$ cat src/rtl/mram_port_arbiter.sv
// mram_port_arbiter: shares MRAM port A among three requesters (pooling writer,
// conv writer, host/DMA). Round-robin grant, per-grant burst limit while others
// wait, registered port-A drive and a two-stage read-return pipeline.
module mram_port_arbiter #(
  parameter int ADDR_W    = 10,
  parameter int DATA_W    = 32,
  parameter int MAX_BURST = 8
) (
  input  logic                clk,
  input  logic                reset,
  input  logic [2:0]          req,
  input  logic [3*ADDR_W-1:0] addr_flat,
  input  logic [3*DATA_W-1:0] din_flat,
  input  logic [11:0]         we_flat,
  output logic [2:0]          gnt,
  output logic [2:0]          rd_valid,
  output logic [DATA_W-1:0]   rd_data,
  output logic [ADDR_W-1:0]   mram_addr_a,
  output logic [DATA_W-1:0]   mram_din_a,
  output logic                mram_en_a,
  output logic [3:0]          mram_we_a,
  input  logic [DATA_W-1:0]   mram_dout
);

  localparam int CNT_W = (MAX_BURST > 1) ? $clog2(MAX_BURST) : 1;
  localparam logic [CNT_W-1:0] LAST_BEAT = CNT_W'(MAX_BURST - 1);

  typedef enum logic {IDLE, GRANT} state_t;

  state_t            state, state_nxt;
  logic [2:0]        gnt_nxt;
  logic [1:0]        last_owner, last_owner_nxt;
  logic [CNT_W-1:0]  beat_cnt, beat_cnt_nxt;
  logic [1:0]        rr_winner;
  logic [ADDR_W-1:0] own_addr;
  logic [DATA_W-1:0] own_din;
  logic [3:0]        own_we;
  logic              accept;
  logic              others_waiting;
  logic [2:0]        rd_pend;

  // Round-robin pick: search begins at the requester after the last owner.
  always_comb begin
    rr_winner = 2'd0;
    case (last_owner)
      2'd0:    rr_winner = req[1] ? 2'd1 : (req[2] ? 2'd2 : 2'd0);
      2'd1:    rr_winner = req[2] ? 2'd2 : (req[0] ? 2'd0 : 2'd1);
      default: rr_winner = req[0] ? 2'd0 : (req[1] ? 2'd1 : 2'd2);
    endcase
  end

  // Select the current owner's address, data and byte enables.
  always_comb begin
    own_addr = addr_flat[0 +: ADDR_W];
    own_din  = din_flat[0 +: DATA_W];
    own_we   = we_flat[3:0];
    case (last_owner)
      2'd1: begin
        own_addr = addr_flat[ADDR_W +: ADDR_W];
        own_din  = din_flat[DATA_W +: DATA_W];
        own_we   = we_flat[7:4];
      end
      2'd2: begin
        own_addr = addr_flat[2*ADDR_W +: ADDR_W];
        own_din  = din_flat[2*DATA_W +: DATA_W];
        own_we   = we_flat[11:8];
      end
      default: begin
      end
    endcase
  end

  // gnt is one-hot on the owner, so any overlap with req is an accepted beat.
  assign accept         = (state == GRANT) && |(req & gnt);
  assign others_waiting = |(req & ~gnt);

  // Arbitration state register; last_owner starts at 2 so requester 0 wins first.
  always_ff @(posedge clk or posedge reset) begin
    if (reset) begin
      state      <= IDLE;
      gnt        <= 3'b000;
      last_owner <= 2'd2;
      beat_cnt   <= '0;
    end else begin
      state      <= state_nxt;
      gnt        <= gnt_nxt;
      last_owner <= last_owner_nxt;
      beat_cnt   <= beat_cnt_nxt;
    end
  end

  // Next-state: grant from IDLE, release on req drop or on a full burst with waiters.
  always_comb begin
    state_nxt      = state;
    gnt_nxt        = gnt;
    last_owner_nxt = last_owner;
    beat_cnt_nxt   = beat_cnt;
    case (state)
      IDLE: begin
        gnt_nxt = 3'b000;
        if (|req) begin
          state_nxt      = GRANT;
          gnt_nxt        = 3'b001 << rr_winner;
          last_owner_nxt = rr_winner;
          beat_cnt_nxt   = '0;
        end
      end
      GRANT: begin
        if (!accept) begin
          state_nxt = IDLE;
          gnt_nxt   = 3'b000;
        end else if (beat_cnt == LAST_BEAT) begin
          beat_cnt_nxt = '0;
          if (others_waiting) begin
            state_nxt = IDLE;
            gnt_nxt   = 3'b000;
          end
        end else begin
          beat_cnt_nxt = beat_cnt + 1'b1;
        end
      end
      default: begin
        state_nxt = IDLE;
        gnt_nxt   = 3'b000;
      end
    endcase
  end

  // Port A drive: one cycle after an accepted beat; address and data hold otherwise.
  always_ff @(posedge clk or posedge reset) begin
    if (reset) begin
      mram_en_a   <= 1'b0;
      mram_we_a   <= 4'b0000;
      mram_addr_a <= '0;
      mram_din_a  <= '0;
    end else begin
      mram_en_a <= accept;
      if (accept) begin
        mram_addr_a <= own_addr;
        mram_din_a  <= own_din;
        mram_we_a   <= own_we;
      end else begin
        mram_we_a <= 4'b0000;
      end
    end
  end

  // Read return: rd_pend tracks the enable cycle of a read, and mram_dout is
  // captured at the close of that cycle so rd_data and rd_valid land together
  // two cycles after acceptance, regardless of what happens to gnt meanwhile.
  always_ff @(posedge clk or posedge reset) begin
    if (reset) begin
      rd_pend  <= 3'b000;
      rd_valid <= 3'b000;
      rd_data  <= '0;
    end else begin
      rd_pend  <= (accept && (own_we == 4'b0000)) ? gnt : 3'b000;
      rd_valid <= rd_pend;
      if (|rd_pend) begin
        rd_data <= mram_dout;
      end
    end
  end

endmodule
$ cat config.mk
export PLATFORM = asap7
export DESIGN_NAME = mram_port_arbiter
export DESIGN_NICKNAME = d
export VERILOG_FILES = /design/src/rtl/mram_port_arbiter.sv
export SDC_FILE = /design/constraint.sdc
export NUM_CORES = 1
export LEC_CHECK = 0
export ABC_AREA = 1
export ABC_CLOCK_PERIOD_IN_PS = 720
export BUFFER_PORTS_ARGS = -buffer_cell BUFx2_ASAP7_75t_R
export CAP_MARGIN = 10
export CORE_MARGIN = 2.5
export CORE_UTILIZATION = 50
export CORNER = WC
export DETAILED_ROUTE_END_ITERATION = 8
export MAX_ROUTING_LAYER = M5
export PLACE_DENSITY_LB_ADDON = 0.25
export REMOVE_ABC_BUFFERS = 1
export SLEW_MARGIN = 30
export SYNTH_ARGS = -nofsm -noshare
export SYNTH_HDL_FRONTEND = slang
export SYNTH_SLANG_ARGS = --single-unit
$ cat constraint.sdc
# times in ps, capacitances in fF
create_clock -name clk -period 720 [get_ports clk]
set_clock_uncertainty 10 [all_clocks]
set_input_delay 72 -clock clk [delete_from_list [all_inputs] [get_ports clk]]
set_output_delay 72 -clock clk [all_outputs]
set_load 1 [all_outputs]
-- Word-level counts from Yosys, hierarchy flattened
Cells that the tools add are included.
- register bits: 94
- bits in latches: 0
- memory bits (writable): 0
- bits in read-only memories: 0
- input port bits: 175
- output and inout bits: 85
- word-level logic and storage cells: 61
- memories: 0
- add/subtract/negate cells: 1
- multipliers: 0
- div/mod/pow operators: 0
- order comparisons: 0
- eq/ne operators: 7
- shift operators: 1
- mux-type cells: 26
- bitwise logic cells: 4
- reductions and logical operators: 11
- operators with widths (kind ; count):
    $pmux 32 s2 ; 1
    $mux 3 ; 8
    $pmux 10 s2 ; 1
    $pmux 3 s2 ; 2
    $reduce_or 3->1 ; 4
    $mux 2 ; 5
    $pmux 4 s2 ; 1
    $and 3x3->3 ; 2
    $ne 3x2->1 const B ; 2
    $reduce_and 2->1 ; 3
    $mux 1 ; 5
    $logic_not 4->1 ; 1
    $mux 4 ; 1
    $pmux 2 s2 ; 1
    $add 3x1->3 const B ; 1
    $eq 3x3->1 const B ; 1
    $not 3->3 ; 1
    $shl 1x2->3 const A ; 1
    $eq 2x1->1 const B ; 1
    $eq 2x2->1 const B ; 1
    $logic_and 1x1->1 ; 2
    $logic_not 2->1 ; 1
    $ne 2x1->1 const B ; 1
    $ne 2x2->1 const B ; 1
    other kinds (2) ; 2

-- Logic depth before layout (Yosys ltp)
Gate-level depths: netlist (run 1).
- depth in word-level cells: 7
- mapped depth: 8
- mapped depth without buffers: 7

-- Least setup slack after synthesis (run 1)
OpenSTA, ideal clock, no wires.
- path kind: flip-flop to flip-flop
- start point: reg last_owner[1]
- end point: reg rd_pend[1]
- library setup time: 38.8 ps
- arrival: 311.8 ps
- data required time: 671.2 ps
- path slack: 359.4 ps
- stages on the path, launching flop included: 9
- path buffers: 2
- period minus slack after synthesis: 360.6 ps
- path through: DFFASRHQNx1 BUFx12f INVx4 NOR2x1 BUFx3 AOI22x1 AND2x4 NAND2x2 NOR3x1
- longest elaborated chain between the ends: 5
- elaborated cells between the ends (all ways): 6
- classes of those cells: eq/ne: 2; mux: 2; reduce/logical: 2
- ends and longest elaborated chain (item ; RTL line ; source):
    from (decl) ; 32 ; logic [1:0] last_owner, last_owner_nxt;
    from (signal assigned) ; 87 ; last_owner <= last_owner_nxt;
    $eq 2x2->1 or $eq 2x1->1 (tied branches) ; 57 ; case (last_owner)
    $pmux 4 s2 (*) ; 57 ;
    $logic_not 4->1 (*) ; 157 ; rd_pend <= (accept && (own_we == 4'b0000)) ? gnt : 3'b000;
    $logic_and 1x1->1 (*) ; 157 ;
    $mux 3 (*) ; 157 ;
    to (signal assigned) ; 157 ;
    to (decl) ; 40 ; logic [2:0] rd_pend;
Mark *: on every way between the ends. The rest lies on a longest branch, timed or not.
A chain may end at the register's enable or synchronous reset.

-- Worst setup path after layout (run 1)
- start point: reg gnt[2]
- end point: reg mram_din_a[9]
- longest elaborated chain between the ends: 3
- ends and longest elaborated chain (item ; RTL line ; source):
    from (decl) ; 15 ; output logic [2:0] gnt,
    from (signal assigned) ; 86 ; gnt <= gnt_nxt;
    $and 3x3->3 ; 74 ; assign accept = (state == GRANT) && |(req & gnt);
    $reduce_or 3->1 ; 74 ;
    $logic_and 1x1->1 ; 74 ;
    to (signal assigned) ; 140 ; mram_din_a <= own_din;
    to (decl) ; 19 ; output logic [DATA_W-1:0] mram_din_a,
No other way between the ends.

==> flow_metrics.tcl, run 1 <==
set metrics [dict create \
    ys_warn_count 1 \
    peakVddDrop_v 0.002331 \
    worst_ep_required_time_ps 770 \
    synth_common_cells "97 x INVx1, 94 x DFFASRHQNx1, 71 x AOI21x1, 56 x NOR2x1, 46 x NAND2x1" \
    final_hold_viol_count 0 \
    htreeDepth 3 \
    crit_slowest_cell "DFFASRHQNx1" \
    clockBufferDepth 2 \
    path_buf_inv 2 \
    routed.top_layer "M5" \
    m3_length_um 1034 \
    antenna_cells 0 \
    synth_async_sr_flop_share_pct 100.0 \
    crit_chain "INVx2 > AOI22x1 > AOI21x1 > BUFx6f > NOR2x1 > AOI21x1" \
    p_per_area_nw_per_um2 6637 \
    die_area_sq_um 306.5 \
    drive_above_1_share_pct 44.58 \
    endpoint_kind "flop" \
    tightest_slew_ps 233.8 \
    grt_pass1_wl_um 3520 \
    antenna_left 0 \
    fmax_mhz 1928 \
    io_buffers 259 \
    numCtsBuffers 9 \
    drc_errors 0 \
    setup_viol 0 \
    slew_violations 0 \
    num_vias 6556 \
    final.setup.tns_ps 0 \
    chipWidth_um 17.51 \
    cp_top_family "buffers and inverters" \
    synthAdderAreaFrac_pct 0 \
    rr_startpoint "gnt[2]" \
    grt_pass1_vias 6285 \
    avgSynthCellArea_sq_um 0.1459 \
    post-route-period-util_pct 72.05 \
    rrSetupSlack_ps 201 \
    leakage_nw 1029 \
    syn2layout_area_growth_pct 41.29 \
    drt-vias-per-instance 6.139 \
    whs_endpoint "mram_din_a[21]" \
    cp_common_cell "AOI21x1" \
    reg2reg_depth 6 \
    rows 45 \
    final_nets 1148 \
    holdCritStartpoint "din_flat[85]" \
    stdcell_count 1068 \
    synth-seq-area-share_pct 45.56 \
    synth-xor-area-share_pct 0.2051 \
    fin_area_sq_um 110.5 \
    syn-cell-area_sq_um 78.21 \
    syn_inst 536 \
    critPathKind "reg2reg" \
    ys_seq_elements 94 \
    placed_cells 959 \
    synth_area_leaders "DFFASRHQNx1 46%, AOI21x1 11%, NOR2x1 6.3%" \
    regToRegEndpoint "mram_din_a[9]" \
    synth_top_cell_by_area "DFFASRHQNx1" \
    drt_iter0_drc 136 \
    clkSinkCount 94 \
    clk_latency_ps 96 \
    synth_comb_area_leader "compound AO/OA/AOI/OAI gates" \
    crit_fanout 64 \
    clkSlewWorstSetupHoldPaths_ps 42 \
    start_util_pct 51.83 \
    synth-main-ff-cell "DFFASRHQNx1" \
    wl_m4_um 354 \
    cts_tree "built" \
    synth_compound_area_share_pct 25.91 \
    place_hpwl_um 1906 \
    maxCapViolCount 0 \
    gp_congestion 0.6173 \
    post-route-min-period_ps 518.7 \
    rsz0062_at_grt "no" \
    yosys.area_share.simple_pct 16.80 \
    p_total_uw 733.4 \
    hold_path.class "in2reg" \
    cts_resized 0 \
    netlist.area_leader.share_pct 45.56 \
    routed_wl_um 2397 \
    outcome "completed" \
    yosysUniqueCellTypes 31 \
    drtPass1Iterations 4 \
    crit_path_start_kind "flop" \
    yosysMostFrequentCell "INVx1" \
    holdPathStages 4 \
    post_drt_wl_per_cell_um 2.244 \
    cpPeakStageDelay_ps 132 \
    slew_headroom_pct 26.93 \
    core-area_sq_um 150.9 \
    m2_length_um 699 \
    cts-root-buf "BUFx4" \
    overflow 0 \
    placed_area_sq_um 101.5 \
    grt_usage_pct 12.01 \
    arrival_ps 569 \
    ioPinCount 260 \
    grt_start_max_net_pins 73 \
    die_height_um 17.51 \
]
-- cells by family (layout without fill, tap and decap cells) --
| family | count (synthesis) | in the layout |
|---|---|---|
| compound gates | 163 | 163 |
| buf+inv | 139 | 488 |
| simple gates | 138 | 138 |
| flops | 94 | 94 |
| other cells | 1 | 94 |
| xor+xnor | 1 | 1 |
-- metal layers --
| metal | vias to the layer above | global-route usage, % |
|---|---|---|
| M5 | 0 | 6.619 |
| M1 | 2504 | - |
| M7 | - | - |
| M2 | 3349 | 17.14 |
| M6 | 0 | - |
| M3 | 517 | 17.19 |
| M4 | 186 | 4.806 |
-- area by class of cell --
class	count	area (sq um)
multi-input combinational	302	33.56
timing repair buffer	368	27.98
clock inverter	4	0.3353
fill	718	40.40
inverter	104	4.782
tie	94	4.112
tap	90	2.624
clock buffer	12	1.473
sequential	94	35.63
-- state kept, by name (all words and copies together) (netlist names) --
signal,cells
beat_cnt,3
last_owner,2
mram_addr_a,10
mram_we_a,4
rd_pend,3
rd_data,32
mram_din_a,32
gnt,3
state,1
rd_valid,3
mram_en_a,1
-- layout by cell type, fill, tap and decap left out, types with 2 or more instances in the layout --
master       Yosys  layout
NAND3x1          6       6
BUFx6f           6       4
TIEHIx1          1      94
AOI22x1          2       2
NOR2x1          56      56
OAI21x1          8       8
INVx4            2       2
BUFx8            0       2
BUFx3            8       5
AOI21x1         71      71
DFFASRHQNx1     94      94
INVx2            4       4
BUFx4            0       9
NOR3x1           3       3
AO21x1           3       3
INVx3            1       4
BUFx2           15     353
OR3x1            2       2
NAND2x1         46      46
AND2x2           2       2
BUFx4f           0       2
AND3x1          17      17
BUFx10           0       2
BUFx12           0       2
AOI221x1        15      15
OA21x2          35      35
AO22x1          27      27
INVx1           97      96
NAND2x2          3       3
-- how the worst max path moves through the flow --
stage | start | endpoint | slack, ps | cells after the start
after floorplan | gnt[0] | beat_cnt[0] | -371 | 6
after global placement | last_owner[1] | gnt[0] | 208 | 6
after detailed placement | last_owner[1] | mram_addr_a[3] | 216 | 8
after CTS | last_owner[1] | mram_addr_a[3] | 211 | 8
after global routing | last_owner[0] | mram_din_a[10] | 187 | 7
final | gnt[2] | mram_din_a[9] | 201 | 6
-- stage by stage --
step	setup WS [ps]	hold slack (ps)	util [%]
after floorplan	-370.9	62.35	-
after global placement	207.8	64.59	66.35
after detailed placement	216.4	63.49	67.27
after CTS	211.3	9.205	72.76
after global routing	186.9	10.39	73.23
final	201.3	15.02	73.23
-- tightest hold or removal path, stage by stage --
cell	delay, ps
BUFx2	24
AOI221x1	17
BUFx2	25
AOI21x1	12
-- power by group --
| group | switching [mW] | internal, mW |
|---|---|---|
| Combinational | 0.228 | 0.198 |
| Clock | 0.0414 | 0.0317 |
| Sequential | 0.0337 | 0.200 |
-- timing repair --
action                    CTS  global route
hold buffers               89             2
setup buffers               0             0
hold endpoints to repair   74            20
Note: power is estimated with default switching activity, not from simulation.
==> run 2: changes to the inputs <==
--- a/config.mk
+++ b/config.mk
@@ -6,7 +6,7 @@
 export NUM_CORES = 1
 export LEC_CHECK = 0
 export ABC_AREA = 1
-export ABC_CLOCK_PERIOD_IN_PS = 720
+export ABC_CLOCK_PERIOD_IN_PS = 542
 export BUFFER_PORTS_ARGS = -buffer_cell BUFx2_ASAP7_75t_R
 export CAP_MARGIN = 10
 export CORE_MARGIN = 2.5
==> constraint.sdc (replaced) <==
# times in ps, capacitances in fF
create_clock -name clk -period 542 [get_ports clk]
set_clock_uncertainty 10 [all_clocks]
set_input_delay 54.2 -clock clk [delete_from_list [all_inputs] [get_ports clk]]
set_output_delay 54.2 -clock clk [all_outputs]
set_load 1 [all_outputs]
==> flow_metrics.tcl, run 2 (synthesis gave the netlist of run 1 again) <==
set metrics [dict create \
    utilization_pct 77.43 \
    rows 45 \
    drt-vias-per-instance 6.177 \
    seq_area_sq_um 35.63 \
    worst_ep_required_time_ps 600 \
    fmax_mhz 1903 \
    critPathKind "reg2reg" \
    m2_length_um 715 \
    endpoint_kind "flop" \
    peakVddDrop_v 0.002692 \
    slew_headroom_pct 34.57 \
    placed_area_sq_um 101.2 \
    layout_common_cells "450 x BUFx2, 96 x INVx1, 94 x DFFASRHQNx1, 94 x TIEHIx1, 71 x AOI21x1" \
    syn2layout_area_growth_pct 49.40 \
    post-route-period-util_pct 96.96 \
    ioPinCount 260 \
    tightest_slew_ps 209.4 \
    num_vias 7171 \
    overflow 0 \
    reg.largest.list "mram_din_a x32, rd_data x32, mram_addr_a x10" \
    clkSlewWorstSetupHoldPaths_ps 42 \
    final_nets 1241 \
    p_per_area_nw_per_um2 8742 \
    crit_fanout 35 \
    leakage_nw 1103 \
    cts-root-buf "BUFx4" \
    die_area_sq_um 306.5 \
    arrival_ps 583 \
    cts_tree "built" \
    clockBufferDepth 2 \
    clk_latency_ps 97 \
    slew_violations 0 \
    hold_path.class "in2reg" \
    layout_commonest_cell "BUFx2" \
    routed.top_layer "M5" \
    core-area_sq_um 150.9 \
    start_util_pct 51.83 \
    drive_above_1_share_pct 49.39 \
    maxCapViolCount 0 \
    clkSinkCount 94 \
    die_height_um 17.51 \
    multiInputGateArea_sq_um 33.56 \
    outcome "completed" \
    post-route-min-period_ps 525.5 \
    final_hold_viol_count 0 \
    fillers 695 \
    fin_area_sq_um 116.8 \
    placed_cells 959 \
    place_hpwl_um 1924 \
    antenna_left 0 \
    grt_pass1_wl_um 3761 \
    grt_pass1_vias 6984 \
    gp_congestion 0.6172 \
    stdcell_count 1161 \
    crit_path_start_kind "flop" \
    drtPass1Iterations 4 \
    htreeDepth 3 \
    cts_resized 0 \
    chipWidth_um 17.51 \
    rsz0062_at_grt "no" \
    io_buffers 259 \
    grt_start_max_net_pins 63 \
    drt_iter0_drc 131 \
    m3_length_um 1250 \
    setup_viol 0 \
    numCtsBuffers 9 \
    drc_errors 0 \
    post_drt_wl_per_cell_um 2.280 \
    antenna_cells 0 \
    grt_usage_pct 12.84 \
    routed_wl_um 2647 \
    wl_m4_um 368 \
]
==> run 2: stage by stage <==
stage / worst slack [ps] / power [mW] / setup TNS (ps) / hold slack, ps
after floorplan: -548.9 / 0.7157 / -27317 / 54.17
after global placement: 94.17 / 0.8389 / 0 / 64.44
after detailed placement: 82.60 / 0.8505 / 0 / 65.84
after CTS: 31.27 / 1.011 / 0 / 0.1893
after global routing: 6.277 / 1.064 / 0 / -1.863
final: 16.47 / 1.021 / 0 / 3.716
==> run 2: where the power goes <==
group	internal [mW]	switching [mW]
Sequential	0.266	0.0435
Combinational	0.291	0.325
Clock	0.0389	0.0567
Total	0.595	0.425
==> run 2: final cells by class <==
class                   instances  area share (%)
clock inverters                 4          0.2995
multi-input cells             302           28.72
well taps                      90           2.246
clock buffers                  12           1.173
flip-flops and latches         94           30.50
inverters                     104           4.080
repair buffers                461           29.46
tie cells                      94           3.519
==> run 2: path summary, 6_finish.rpt <==
kind                            cells after the start          start              to  slack, ps
worst min register to register                      1     rd_pend[1]     rd_valid[1]         64
max in group asynchronous                           6          reset      rd_data[7]        349
worst max register to register                      6  last_owner[1]  mram_din_a[11]         16
min in group asynchronous                           4          reset     rd_data[21]         15
worst max-delay path                                6  last_owner[1]  mram_din_a[11]         16
worst min-delay path                                4   din_flat[73]   mram_din_a[9]          4
==> run 2: what timing repair did <==
item	4_1_cts	5_1_grt
endpoints found under the hold margin	105	40
setup buffers	0	0
hold buffers	164	20
==> run 2: metal layers <==
metal | GRT usage (%) | vias to the layer above
M3 | 19.91 | 599
M1 | - | 2690
M7 | - | -
M5 | 6.672 | 0
M2 | 16.88 | 3700
M4 | 5.127 | 182
M6 | - | 0
==> run 2: critical path, stage by stage, from the launching register on <==
cell,delay (ps)
DFFASRHQNx1,155
NOR2x2,110
BUFx3,80
AOI221x1,33
BUFx2,38
AOI21x1,18
BUFx2,32
